`src/rtl/fetch_stage_pkg.sv`:
```
// Shared core definitions for the fetch stage: data width, the bubble
// instruction, and the rs1/rs2 field positions inside an RV32I instruction.
// Holds no logic. It is imported by fetch_stage and if_id_reg.
package fetch_stage_pkg;

  localparam int unsigned XLEN     = 32;
  localparam int unsigned REG_W    = 5;
  localparam int unsigned RS1_LSB  = 15;
  localparam int unsigned RS2_LSB  = 20;

  // addi x0,x0,0
  localparam logic [XLEN-1:0] NOP_INST = 32'h0000_0013;

  // Extract a 5-bit register specifier starting at bit lsb.
  function automatic logic [REG_W-1:0] reg_field(input logic [XLEN-1:0] inst,
                                                 input int unsigned     lsb);
    return inst[lsb +: REG_W];
  endfunction

endpackage

```
`src/rtl/fetch_stage_if_id_reg.sv`:
```
// if_id_reg: IF/ID pipeline register carrying {pc, inst, valid}.
// Ports: clk/rst (async active-high); hold_i keeps the contents; flush_i loads a
// bubble (NOP, valid=0) but still records pc_i; pc_i/inst_i feed the register, and *_o return its contents.
module if_id_reg
  import fetch_stage_pkg::*;
#(
  parameter logic [XLEN-1:0] NOP = NOP_INST
) (
  input  logic            clk,
  input  logic            rst,
  input  logic            hold_i,
  input  logic            flush_i,
  input  logic [XLEN-1:0] pc_i,
  input  logic [XLEN-1:0] inst_i,
  output logic [XLEN-1:0] pc_o,
  output logic [XLEN-1:0] inst_o,
  output logic            valid_o
);

  logic [XLEN-1:0] pc_q, pc_d;
  logic [XLEN-1:0] inst_q, inst_d;
  logic            valid_q, valid_d;

  // flush takes priority over hold
  always_comb begin
    pc_d    = pc_q;
    inst_d  = inst_q;
    valid_d = valid_q;
    if (flush_i) begin
      pc_d    = pc_i;
      inst_d  = NOP;
      valid_d = 1'b0;
    end else if (!hold_i) begin
      pc_d    = pc_i;
      inst_d  = inst_i;
      valid_d = 1'b1;
    end
  end

  always_ff @(posedge clk or posedge rst) begin
    if (rst) begin
      pc_q    <= '0;
      inst_q  <= NOP;
      valid_q <= 1'b0;
    end else begin
      pc_q    <= pc_d;
      inst_q  <= inst_d;
      valid_q <= valid_d;
    end
  end

  assign pc_o    = pc_q;
  assign inst_o  = inst_q;
  assign valid_o = valid_q;

endmodule

```
`src/rtl/fetch_stage.sv`:
```
// fetch_stage: IF stage and IF/ID register of the RV32I core. It owns the PC and reads imem combinationally.
// Ports: clk, rst (async active-high); stall/flush/branch_target come from the hazard unit and EX; imem_addr/imem_rdata form the fetch port;
// pc, IF_ID_* hold the pipeline state, IF_ID_RegisterRs1/Rs2 go to the hazard unit, and stall_count/flush_count are saturating counters.
module fetch_stage
  import fetch_stage_pkg::*;
#(
  parameter logic [31:0] RESET_PC = 32'h0000_0000,
  parameter logic [31:0] NOP_INST = fetch_stage_pkg::NOP_INST,
  parameter int unsigned CNT_W    = 32
) (
  input  logic             clk,
  input  logic             rst,
  input  logic             stall,
  input  logic             flush,
  input  logic [31:0]      branch_target,
  output logic [31:0]      imem_addr,
  input  logic [31:0]      imem_rdata,
  output logic [31:0]      pc,
  output logic [31:0]      IF_ID_pc,
  output logic [31:0]      IF_ID_inst,
  output logic             IF_ID_valid,
  output logic [4:0]       IF_ID_RegisterRs1,
  output logic [4:0]       IF_ID_RegisterRs2,
  output logic [CNT_W-1:0] stall_count,
  output logic [CNT_W-1:0] flush_count
);

  logic [31:0]      pc_q, pc_d;
  logic [CNT_W-1:0] stall_cnt_q, stall_cnt_d;
  logic [CNT_W-1:0] flush_cnt_q, flush_cnt_d;
  logic             stall_eff;

  // A redirect overrides a simultaneous load-use stall.
  assign stall_eff = stall & ~flush;

  always_comb begin
    pc_d        = pc_q;
    stall_cnt_d = stall_cnt_q;
    flush_cnt_d = flush_cnt_q;
    if (flush) begin
      pc_d = branch_target & ~32'h3;
      if (flush_cnt_q != '1) flush_cnt_d = flush_cnt_q + 1'b1;
    end else if (stall) begin
      if (stall_cnt_q != '1) stall_cnt_d = stall_cnt_q + 1'b1;
    end else begin
      pc_d = pc_q + 32'd4;
    end
  end

  always_ff @(posedge clk or posedge rst) begin
    if (rst) begin
      pc_q        <= RESET_PC;
      stall_cnt_q <= '0;
      flush_cnt_q <= '0;
    end else begin
      pc_q        <= pc_d;
      stall_cnt_q <= stall_cnt_d;
      flush_cnt_q <= flush_cnt_d;
    end
  end

  if_id_reg #(.NOP(NOP_INST)) u_if_id (
    .clk     (clk),
    .rst     (rst),
    .hold_i  (stall_eff),
    .flush_i (flush),
    .pc_i    (pc_q),
    .inst_i  (imem_rdata),
    .pc_o    (IF_ID_pc),
    .inst_o  (IF_ID_inst),
    .valid_o (IF_ID_valid)
  );

  // Decoded even for bubbles. The NOP yields x0/x0, so a bubble can never trigger a stall.
  assign IF_ID_RegisterRs1 = reg_field(IF_ID_inst, RS1_LSB);
  assign IF_ID_RegisterRs2 = reg_field(IF_ID_inst, RS2_LSB);

  assign imem_addr   = pc_q;
  assign pc          = pc_q;
  assign stall_count = stall_cnt_q;
  assign flush_count = flush_cnt_q;

endmodule

```
`config.mk`:
```
export PLATFORM = asap7
export DESIGN_NAME = fetch_stage
export DESIGN_NICKNAME = d
export VERILOG_FILES = /design/src/rtl/fetch_stage_pkg.sv /design/src/rtl/fetch_stage_if_id_reg.sv /design/src/rtl/fetch_stage.sv
export SDC_FILE = /design/constraint.sdc
export NUM_CORES = 1
export LEC_CHECK = 0
export ABC_CLOCK_PERIOD_IN_PS = 888
export BUFFER_PORTS_ARGS = -buffer_cell BUFx2_ASAP7_75t_R
export CAP_MARGIN = 25
export CORE_UTILIZATION = 30
export CORNER = BC
export CTS_CLUSTER_DIAMETER = 15
export DETAILED_ROUTE_END_ITERATION = 12
export PLACE_DENSITY = 0.59
export SLEW_MARGIN = 20
export SYNTH_ARGS = -nofsm -noshare
export SYNTH_HDL_FRONTEND = slang
export SYNTH_SLANG_ARGS = --single-unit
```
`constraint.sdc`:
```
# times in ps, capacitances in fF
create_clock -name clk -period 888 [get_ports clk]
set_input_delay 44.4 -clock clk [delete_from_list [all_inputs] [get_ports clk]]
set_output_delay 44.4 -clock clk [all_outputs]
set_load 1 [all_outputs]
```
==> impl_metrics.env, run 1 <==
export IMPL_final_cells=1438
export IMPL_cts_tree="built"
export IMPL_grt_overflow_total=0
export IMPL_dp_cells=1368
export IMPL_cts_buffers=17
export IMPL_finalNetCount=1345
export IMPL_hold_viol_final=0
export IMPL_die_h_um=22.2
export IMPL_io_pins=271
export IMPL_cts_sinks=157
export IMPL_clk_pin_slew_ps=13
export IMPL_yosys_area_top_type="DFFASRHQNx1"
export IMPL_io_buffers=262
export IMPL_drc_errors=0
export IMPL_synth_cell_types=35
export IMPL_row_count=74
export IMPL_viasPerCell=6.30
export IMPL_maxCapViolations=0
export IMPL_grt_pass1_vias=8648
export IMPL_final_area_um2=156
export IMPL_ant_nets=0
export IMPL_synth_area_top_cells="DFFASRHQNx1, XNOR2x2, AND2x2"
export IMPL_wl_per_cell_um=2.05
export IMPL_cp_slowest_stage_delay_ps=65
export IMPL_die_area_um2=492
export IMPL_required_ps=935
export IMPL_crit_path_frequent_cell="OR4x1"
export IMPL_wl_m4_um=315
export IMPL_ys_top_cells_by_count="INVx1, DFFASRHQNx1, AND2x2"
export IMPL_finalClockSkew_ps=5.09
export IMPL_post_synth_top_area_fraction_pct=48.7
export IMPL_coreArea_um2=402
export IMPL_dp_hpwl_mm=2.12
export IMPL_dieWidth_um=22.2
export IMPL_initial_utilization_pct=30.4
export IMPL_grt_pass1_wl_mm=4.54
export IMPL_drt_initial_drc_count=185
export IMPL_yosysMostFrequentCell="INVx1"
export IMPL_cts_resized=0
export IMPL_fmax_mhz=3380
export IMPL_syn_area_um2=122
export IMPL_gp_congestion=0.535
export IMPL_cp_start_kind="input port"
export IMPL_grtUsageTotal_pct=7.33
export IMPL_clk_latency_ps=66
export IMPL_area_delta_synth_final_pct=27.4
export IMPL_critPathCaptureType="register"
export IMPL_power_mw=0.768
export IMPL_p_per_area_mw_per_mm2=4930
export IMPL_placed_area_um2=148
export IMPL_power_leakage_nw=79.5
export IMPL_rsz0062_at_grt="no"
export IMPL_finalMaxSlewViolations=0
export IMPL_path_class="input port to register"
export IMPL_wl_m3_mm=1.34
export IMPL_vias=9055
export IMPL_cpMaxStageDelayCell="BUFx2"
export IMPL_worstPathMaxFanout=69
export IMPL_ys_async_sr_fraction_pct=100
export IMPL_cts_root_buf="BUFx4"
export IMPL_path_buf_inv=3
export IMPL_worst_slew_pin_slew_ps=230
export IMPL_drive_above_1_share_pct=42.6
export IMPL_synth_warnings=1
export IMPL_synth_yosys_seq_area_share_pct=48.7
export IMPL_period_share_pct=33.4
export IMPL_antenna_cells=0
export IMPL_synth_ff_type="DFFASRHQNx1"
export IMPL_syn_inst=872
export IMPL_outcome="finished, final reports clean"
export IMPL_htree_levels=4
export IMPL_crit_family="buffers and inverters"
export IMPL_period_needed_ps=296
export IMPL_cts_path_max_buffers=2
export IMPL_drtPass1Iterations=4
export IMPL_grt_max_degree=91
export IMPL_peakVddDrop_mv=1.42
export IMPL_worstPathCellList="BUFx2, INVx2, BUFx3, OR4x1, OR4x1, OR4x1, XNOR2x2"
export IMPL_worstPathArrival_ps=343
export IMPL_slew_headroom_pct=28.2
export IMPL_syn_avg_cell_area_um2=0.140
export IMPL_setup_viol=0
export IMPL_ys_ff_latch=157
export IMPL_fin_tns_setup_ps=0
export IMPL_worst_hold_path_type="input port to register"
export IMPL_wl_m2_mm=1.17
export IMPL_routed_wl_mm=2.96
==> registers in the layout, summed over array words and instances, names as in the netlist <==
signal / count
flush_count: 32
stall_count: 32
u_if_id.inst_o: 32
imem_addr: 30
u_if_id.pc_o: 30
u_if_id.valid_o: 1
==> cells in the final DEF (no fill, tap or decap), drive strengths merged <==
cell type	instances
DFFASRHQN	157
OR3	64
AND4	10
NOR2	19
AND3	17
OAI21	17
AOI211	1
AND2	88
AO21	54
NOR3	3
BUF	328
TIELO	6
OR5	14
XOR2	1
OA31	2
OR4	39
AO22	2
OA21	33
TIEHI	157
OA211	4
AO211	2
OR2	12
AO31	1
AOI21	12
OA221	1
NAND2	8
XNOR2	63
INV	175
==> path summary, 6_finish.rpt <==
kind / start / endpoint / slack [ps] / cells past startpoint
worst min register to register: flush_count[31] / flush_count[31] / 40 / 1
worst max-delay path: flush / flush_count[23] / 592 / 7
worst max register to register: imem_addr[11] / imem_addr[25] / 633 / 5
min in group asynchronous: rst / flush_count[1] / 14 / 4
worst min-delay path: imem_rdata[6] / u_if_id.inst_o[6] / 4 / 3
max in group asynchronous: rst / u_if_id.inst_o[1] / 696 / 6
==> where the power goes <==
part / internal (mW) / switching [mW]
Clock: 0.156 / 0.106
Combinational: 0.110 / 0.101
Sequential: 0.262 / 0.0322
==> area by class of cell <==
type                            count  area (µm²)
Fill cell                        1977         247
Timing Repair Buffer              304        22.5
Clock buffer                       24        4.83
Tap cell                          148        4.32
Inverter                          167        7.35
Clock inverter                      8       0.598
Sequential cell                   157        59.5
Tie cell                          163        7.13
Multi-Input combinational cell    467        49.5
==> per-stage QoR <==
stage,util [%],setup WS [ps],hold WS [ps]
after floorplan,-,434,38.3
after global placement,36.6,526,40.0
after detailed placement,36.7,523,40.5
after CTS,38.7,590,0.0697
after global routing,38.7,584,0.127
final,38.7,592,4.18
==> repair_timing <==
action,4_1_cts,5_1_grt
endpoints found under the hold margin,57,1
hold buffers,37,1
setup buffers,0,0
==> cells by family after synthesis <==
family	count (synthesis)	share of synthesized area (%)
buffers and inverters	246	10.8
other	2	0.0715
and+or+nand+nor	274	20.8
DFF	157	48.7
xor gates and xnor gates	64	8.42
AOI/OAI and AO/OA	129	11.2
==> tightest hold or removal path, stage by stage <==
cell and delay [ps]:
BUFx2 10, AO21x1 14, AND2x2 13
==> layer usage <==
layer | vias up | GRT usage (%)
M1 | 3390 | -
M2 | 5007 | 16.6
M3 | 513 | 13.8
M4 | 139 | 3.10
M5 | 4 | 2.56
M6 | 2 | 0.0128
M7 | - | 0.0231
Note: power is estimated with default switching activity, not from simulation.
==> run 2: changes to the inputs <==
- ABC_CLOCK_PERIOD_IN_PS: 888 -> 300
- clock period: 888 -> 300 ps (I/O delays scaled with it)
==> impl_metrics.env, run 2 (synthesis results as in run 1) <==
export IMPL_fmax_mhz=3810
export IMPL_grt_busiest_layer="M2"
export IMPL_grt_m3_usage_pct=14.9
export IMPL_wl_per_cell_um=1.90
export IMPL_required_ps=359
export IMPL_worstPathMaxFanout=9
export IMPL_ff2ff_setup_slack_ps=38
export IMPL_worst_slew_pin_slew_ps=140
export IMPL_io_buffers=262
export IMPL_rsz0062_at_grt="no"
export IMPL_finish_utilization_pct=41.7
export IMPL_grtUsageTotal_pct=7.61
export IMPL_dieWidth_um=22.2
export IMPL_drive_above_1_share_pct=49.4
export IMPL_cp_start_kind="register"
export IMPL_regArea_um2=59.5
export IMPL_placed_area_um2=148
export IMPL_maxCapViolations=0
export IMPL_p_clk_share_pct=32.3
export IMPL_multi_input_area_um2=49.5
export IMPL_dp_cells=1377
export IMPL_die_area_um2=492
export IMPL_seq_power_share_pct=38.0
export IMPL_path_class="register to register"
export IMPL_row_count=74
export IMPL_power_mw=2.29
export IMPL_initial_utilization_pct=30.4
export IMPL_worstPathArrival_ps=322
export IMPL_p_sw_share_pct=30.9
export IMPL_final_cells=1610
export IMPL_clk_latency_ps=66
export IMPL_pre_cts_slack_ps=53.5
export IMPL_p_sw_mw=0.708
export IMPL_grt_pass1_vias=9483
export IMPL_peakVddDrop_mv=3.73
export IMPL_dp_hpwl_mm=2.18
export IMPL_final_common_cell="BUFx2"
export IMPL_hold_viol_final=0
export IMPL_power_frac_comb_pct=29.7
export IMPL_antenna_cells=0
export IMPL_drtPass1Iterations=4
export IMPL_period_share_pct=87.4
export IMPL_p_per_area_mw_per_mm2=13600
export IMPL_setup_slack_ps=37.7
export IMPL_ant_nets=0
export IMPL_fillers=2015
export IMPL_finalMaxSlewViolations=0
export IMPL_outcome="finished, final reports clean"
export IMPL_clk_pin_slew_ps=15
export IMPL_grt_pass1_wl_mm=4.78
export IMPL_cts_sinks=157
export IMPL_htree_levels=4
export IMPL_internal_power_mw=1.58
export IMPL_viasPerCell=6.09
export IMPL_critPathCaptureType="register"
export IMPL_cts_root_buf="BUFx4"
export IMPL_routed_wl_mm=3.06
export IMPL_area_delta_synth_final_pct=37.4
export IMPL_grt_overflow_total=0
export IMPL_finalClockSkew_ps=4.96
export IMPL_final_area_um2=168
export IMPL_cts_buffers=17
export IMPL_period_needed_ps=262
export IMPL_use_m4_pct=3.01
export IMPL_cts_tree="built"
export IMPL_power_leakage_nw=86.8
export IMPL_cts_path_max_buffers=2
export IMPL_gr_usage_m2_pct=17.0
export IMPL_final_cell_mix="BUFx2, INVx1, DFFASRHQNx1, TIEHIx1, AND2x2"
export IMPL_hold_ws_ps=5.13
export IMPL_io_pins=271
export IMPL_setup_viol=0
export IMPL_grt_max_degree=62
export IMPL_die_h_um=22.2
export IMPL_coreArea_um2=402
export IMPL_cts_setup_buffers=0
export IMPL_vias=9802
export IMPL_worst_hold_path_type="input port to register"
export IMPL_finalNetCount=1518
export IMPL_fin_tns_setup_ps=0
export IMPL_slew_headroom_pct=56.2
export IMPL_drt_initial_drc_count=242
export IMPL_gp_congestion=0.538
export IMPL_drc_errors=0
## run 2: timing repair
item,4_1_cts,5_1_grt
hold buffers,202,0
endpoints found under the hold margin,101,0
resized for setup,0,0
## run 2: final timing paths
check,from,endpoint,cells past startpoint
worst max-delay path,imem_addr[11],imem_addr[25],6
worst min-delay path,branch_target[27],imem_addr[27],5
worst max register to register,imem_addr[11],imem_addr[25],6
worst min register to register,flush_count[31],flush_count[31],1
max in group asynchronous,rst,u_if_id.pc_o[27],7
min in group asynchronous,rst,u_if_id.inst_o[1],6
## run 2: power by group through the flow
stage | Clock [mW] | Combinational (mW) | Sequential [mW]
after floorplan | 0 | 0.442 | 0.876
after global placement | 0 | 0.618 | 0.884
after detailed placement | 0 | 0.620 | 0.885
after CTS | 0.757 | 0.686 | 0.872
after global routing | 0.781 | 0.721 | 0.879
final | 0.740 | 0.680 | 0.871
## run 2: worst max-delay path: stages (launching register included)
cell	delay (ps)
DFFASRHQNx1	51
OR4x1	41
OR3x2	37
OR4x1	53
OR4x1	32
OA211x2	27
BUFx2	14
## run 2: layout make-up
cell class                 instances  share of cell area (%)
clock buffer                      27                    2.87
clock inverter                     4                   0.182
inverter                         167                    4.38
multi-input combinational        467                    29.5
sequential                       157                    35.4
tap                              148                    2.57
tie                              163                    4.25
timing repair buffer             477                    20.9
## run 2: layer usage
layer,vias up,wire (µm)
M1,3736,-
M2,5366,1180
M3,566,1420
M4,134,333
M5,0,125
M6,0,0
M7,-,0
==> run 3: changes to the inputs <==
- ABC_AREA: default -> 1
- PLACE_DENSITY: 0.59 -> 0.58
==> impl_metrics.env, run 3 <==
export IMPL_drc_errors=0
export IMPL_area_delta_synth_final_pct=34.4
export IMPL_worst_hold_path_type="input port to async pin"
export IMPL_drtPass1Iterations=4
export IMPL_drive_above_1_share_pct=35.9
export IMPL_worstPathCellList="NOR2x2, NAND2x2, NOR2x2, NAND2x2, OAI21x1, BUFx3, NOR2x1, XOR2x2"
export IMPL_setup_viol=0
export IMPL_htree_levels=4
export IMPL_yosysMostFrequentCell="NOR2x1"
export IMPL_finish_utilization_pct=40.9
export IMPL_synth_warnings=1
export IMPL_gp_congestion=0.552
export IMPL_ant_nets=0
export IMPL_post_synth_top_area_fraction_pct=41.5
export IMPL_synth_cell_types=34
export IMPL_use_m4_pct=3.22
export IMPL_hold_viol_final=0
export IMPL_vias=11300
export IMPL_cts_setup_buffers=0
export IMPL_rsz0062_at_grt="no"
export IMPL_grt_m3_usage_pct=15.6
export IMPL_cp_slowest_stage_delay_ps=56
export IMPL_required_ps=346
export IMPL_cts_tree="built"
export IMPL_period_needed_ps=259
export IMPL_critPathCaptureType="register"
export IMPL_p_sw_mw=0.843
export IMPL_syn_area_um2=144
export IMPL_power_mw=2.48
export IMPL_initial_utilization_pct=30.5
export IMPL_hold_ws_ps=3.36
export IMPL_synth_area_top_cells="DFFASRHQNx1, NOR2x1, NAND2x1"
export IMPL_finalNetCount=1758
export IMPL_io_buffers=262
export IMPL_ys_top_cells_by_count="NOR2x1, INVx1, DFFASRHQNx1, NAND2x1, BUFx2"
export IMPL_setup_slack_ps=41.4
export IMPL_coreArea_um2=471
export IMPL_antenna_cells=0
export IMPL_final_common_cell="BUFx2"
export IMPL_final_area_um2=193
export IMPL_dp_hpwl_mm=2.75
export IMPL_final_cell_mix="BUFx2, NOR2x1, INVx1"
export IMPL_die_area_um2=570
export IMPL_yosys_area_top_type="DFFASRHQNx1"
export IMPL_power_leakage_nw=94.3
export IMPL_viasPerCell=6.06
export IMPL_die_h_um=23.9
export IMPL_p_per_area_mw_per_mm2=12800
export IMPL_internal_power_mw=1.63
export IMPL_wl_per_cell_um=2.00
export IMPL_seq_power_share_pct=32.1
export IMPL_final_cells=1863
export IMPL_cts_sinks=157
export IMPL_p_clk_share_pct=41.2
export IMPL_period_share_pct=86.2
export IMPL_grtUsageTotal_pct=8.06
export IMPL_synth_ff_type="DFFASRHQNx1"
export IMPL_synth_yosys_seq_area_share_pct=41.5
export IMPL_finalClockSkew_ps=5.89
export IMPL_grt_pass1_wl_mm=5.71
export IMPL_worstPathArrival_ps=304
export IMPL_drt_initial_drc_count=210
export IMPL_cp_start_kind="register"
export IMPL_row_count=80
export IMPL_pre_cts_slack_ps=46.4
export IMPL_fmax_mhz=3870
export IMPL_worst_slew_pin_slew_ps=154
export IMPL_cts_path_max_buffers=2
export IMPL_clk_pin_slew_ps=11
export IMPL_worstPathMaxFanout=24
export IMPL_placed_area_um2=170
export IMPL_dieWidth_um=23.9
export IMPL_power_frac_comb_pct=26.7
export IMPL_cpMaxStageDelayCell="DFFASRHQNx1"
export IMPL_cts_root_buf="BUFx8"
export IMPL_syn_avg_cell_area_um2=0.129
export IMPL_dp_cells=1626
export IMPL_gr_usage_m2_pct=18.2
export IMPL_syn_inst=1112
export IMPL_routed_wl_mm=3.72
export IMPL_cts_buffers=17
export IMPL_grt_pass1_vias=10800
export IMPL_finalMaxSlewViolations=0
export IMPL_slew_headroom_pct=51.9
export IMPL_ys_ff_latch=157
export IMPL_maxCapViolations=0
export IMPL_grt_busiest_layer="M2"
export IMPL_io_pins=271
export IMPL_clk_latency_ps=63
export IMPL_grt_max_degree=81
export IMPL_peakVddDrop_mv=8.14
export IMPL_outcome="finished, final reports clean"
export IMPL_fin_tns_setup_ps=0
export IMPL_ys_async_sr_fraction_pct=100
export IMPL_path_class="register to register"
export IMPL_p_sw_share_pct=34.1
export IMPL_grt_overflow_total=0
==> run 3: cell count changes in the layout (fill, tap and decap cells not counted), moves of 26 or more <==
cell,previous run,this run
AND2x2,88,16
OR3x1,61,1
OAI21x1,17,63
OA21x2,33,7
NOR2x1,19,205
OR4x1,37,0
XNOR2x2,61,1
AO22x1,2,31
XOR2x2,1,40
NAND2x1,8,157
==> run 3: final timing paths <==
check                                  start                 to  slack [ps]  cells past startpoint
min reg2reg                  stall_count[31]    stall_count[31]          42                      1
max in group asynchronous                rst  u_if_id.inst_o[9]         221                      6
min in group clk           branch_target[19]      imem_addr[19]           4                      6
max                           stall_count[0]    stall_count[14]          41                      8
min                                      rst    u_if_id.pc_o[5]           3                      5
max reg2reg                   stall_count[0]    stall_count[14]          41                      8
==> run 3: logic make-up after synthesis <==
family / count (synthesis) / share of synthesized area, %
simple gates: 443 / 28.2
flops: 157 / 41.5
compound gates: 197 / 15.4
buf+inv: 272 / 10.2
xor+xnor: 41 / 4.58
other cells: 2 / 0.0610
==> run 3: layout make-up <==
class                      instances  area (µm²)
multi-input combinational        681        69.3
inverter                         187        8.28
timing repair buffer             483        35.6
clock inverter                    11        2.14
clock buffer                      21        6.24
sequential                       157        59.5
tap                              160        4.67
tie                              163        7.13
fill                            2376         278
==> run 3: power groups by stage <==
stage	Clock [mW]	Combinational, mW	Sequential [mW]
6_report	1.02	0.660	0.795
5_1_grt	1.07	0.698	0.801
4_1_cts	1.04	0.665	0.795
3_5_place_dp	0	0.600	0.807
3_3_place_gp	0	0.598	0.806
2_1_floorplan	0	0.444	0.789
==> run 3: per-layer routing <==
metal / up-vias / share of wire [%] / routed length, µm
M7: - / 0 / 0
M6: 0 / 0 / 0
M5: 0 / 4.4 / 162
M4: 183 / 8.4 / 314
M3: 571 / 47 / 1750
M2: 6175 / 40 / 1500
M1: 4365 / - / -
==> run 3: repair_timing <==
| action | 4_1_cts | 5_1_grt |
|---|---|---|
| gates resized for setup | 0 | 0 |
| endpoints found under the hold margin | 105 | 0 |
| hold buffers | 205 | 0 |
==> run 3: critical path, delay by kind of cell, from the launching register on <==
kind / cells / cell delay (ps)
xor+xnor: 1 / 28
buf+inv: 1 / 37
simple gates: 5 / 100
compound gates: 1 / 14
flops: 1 / 56
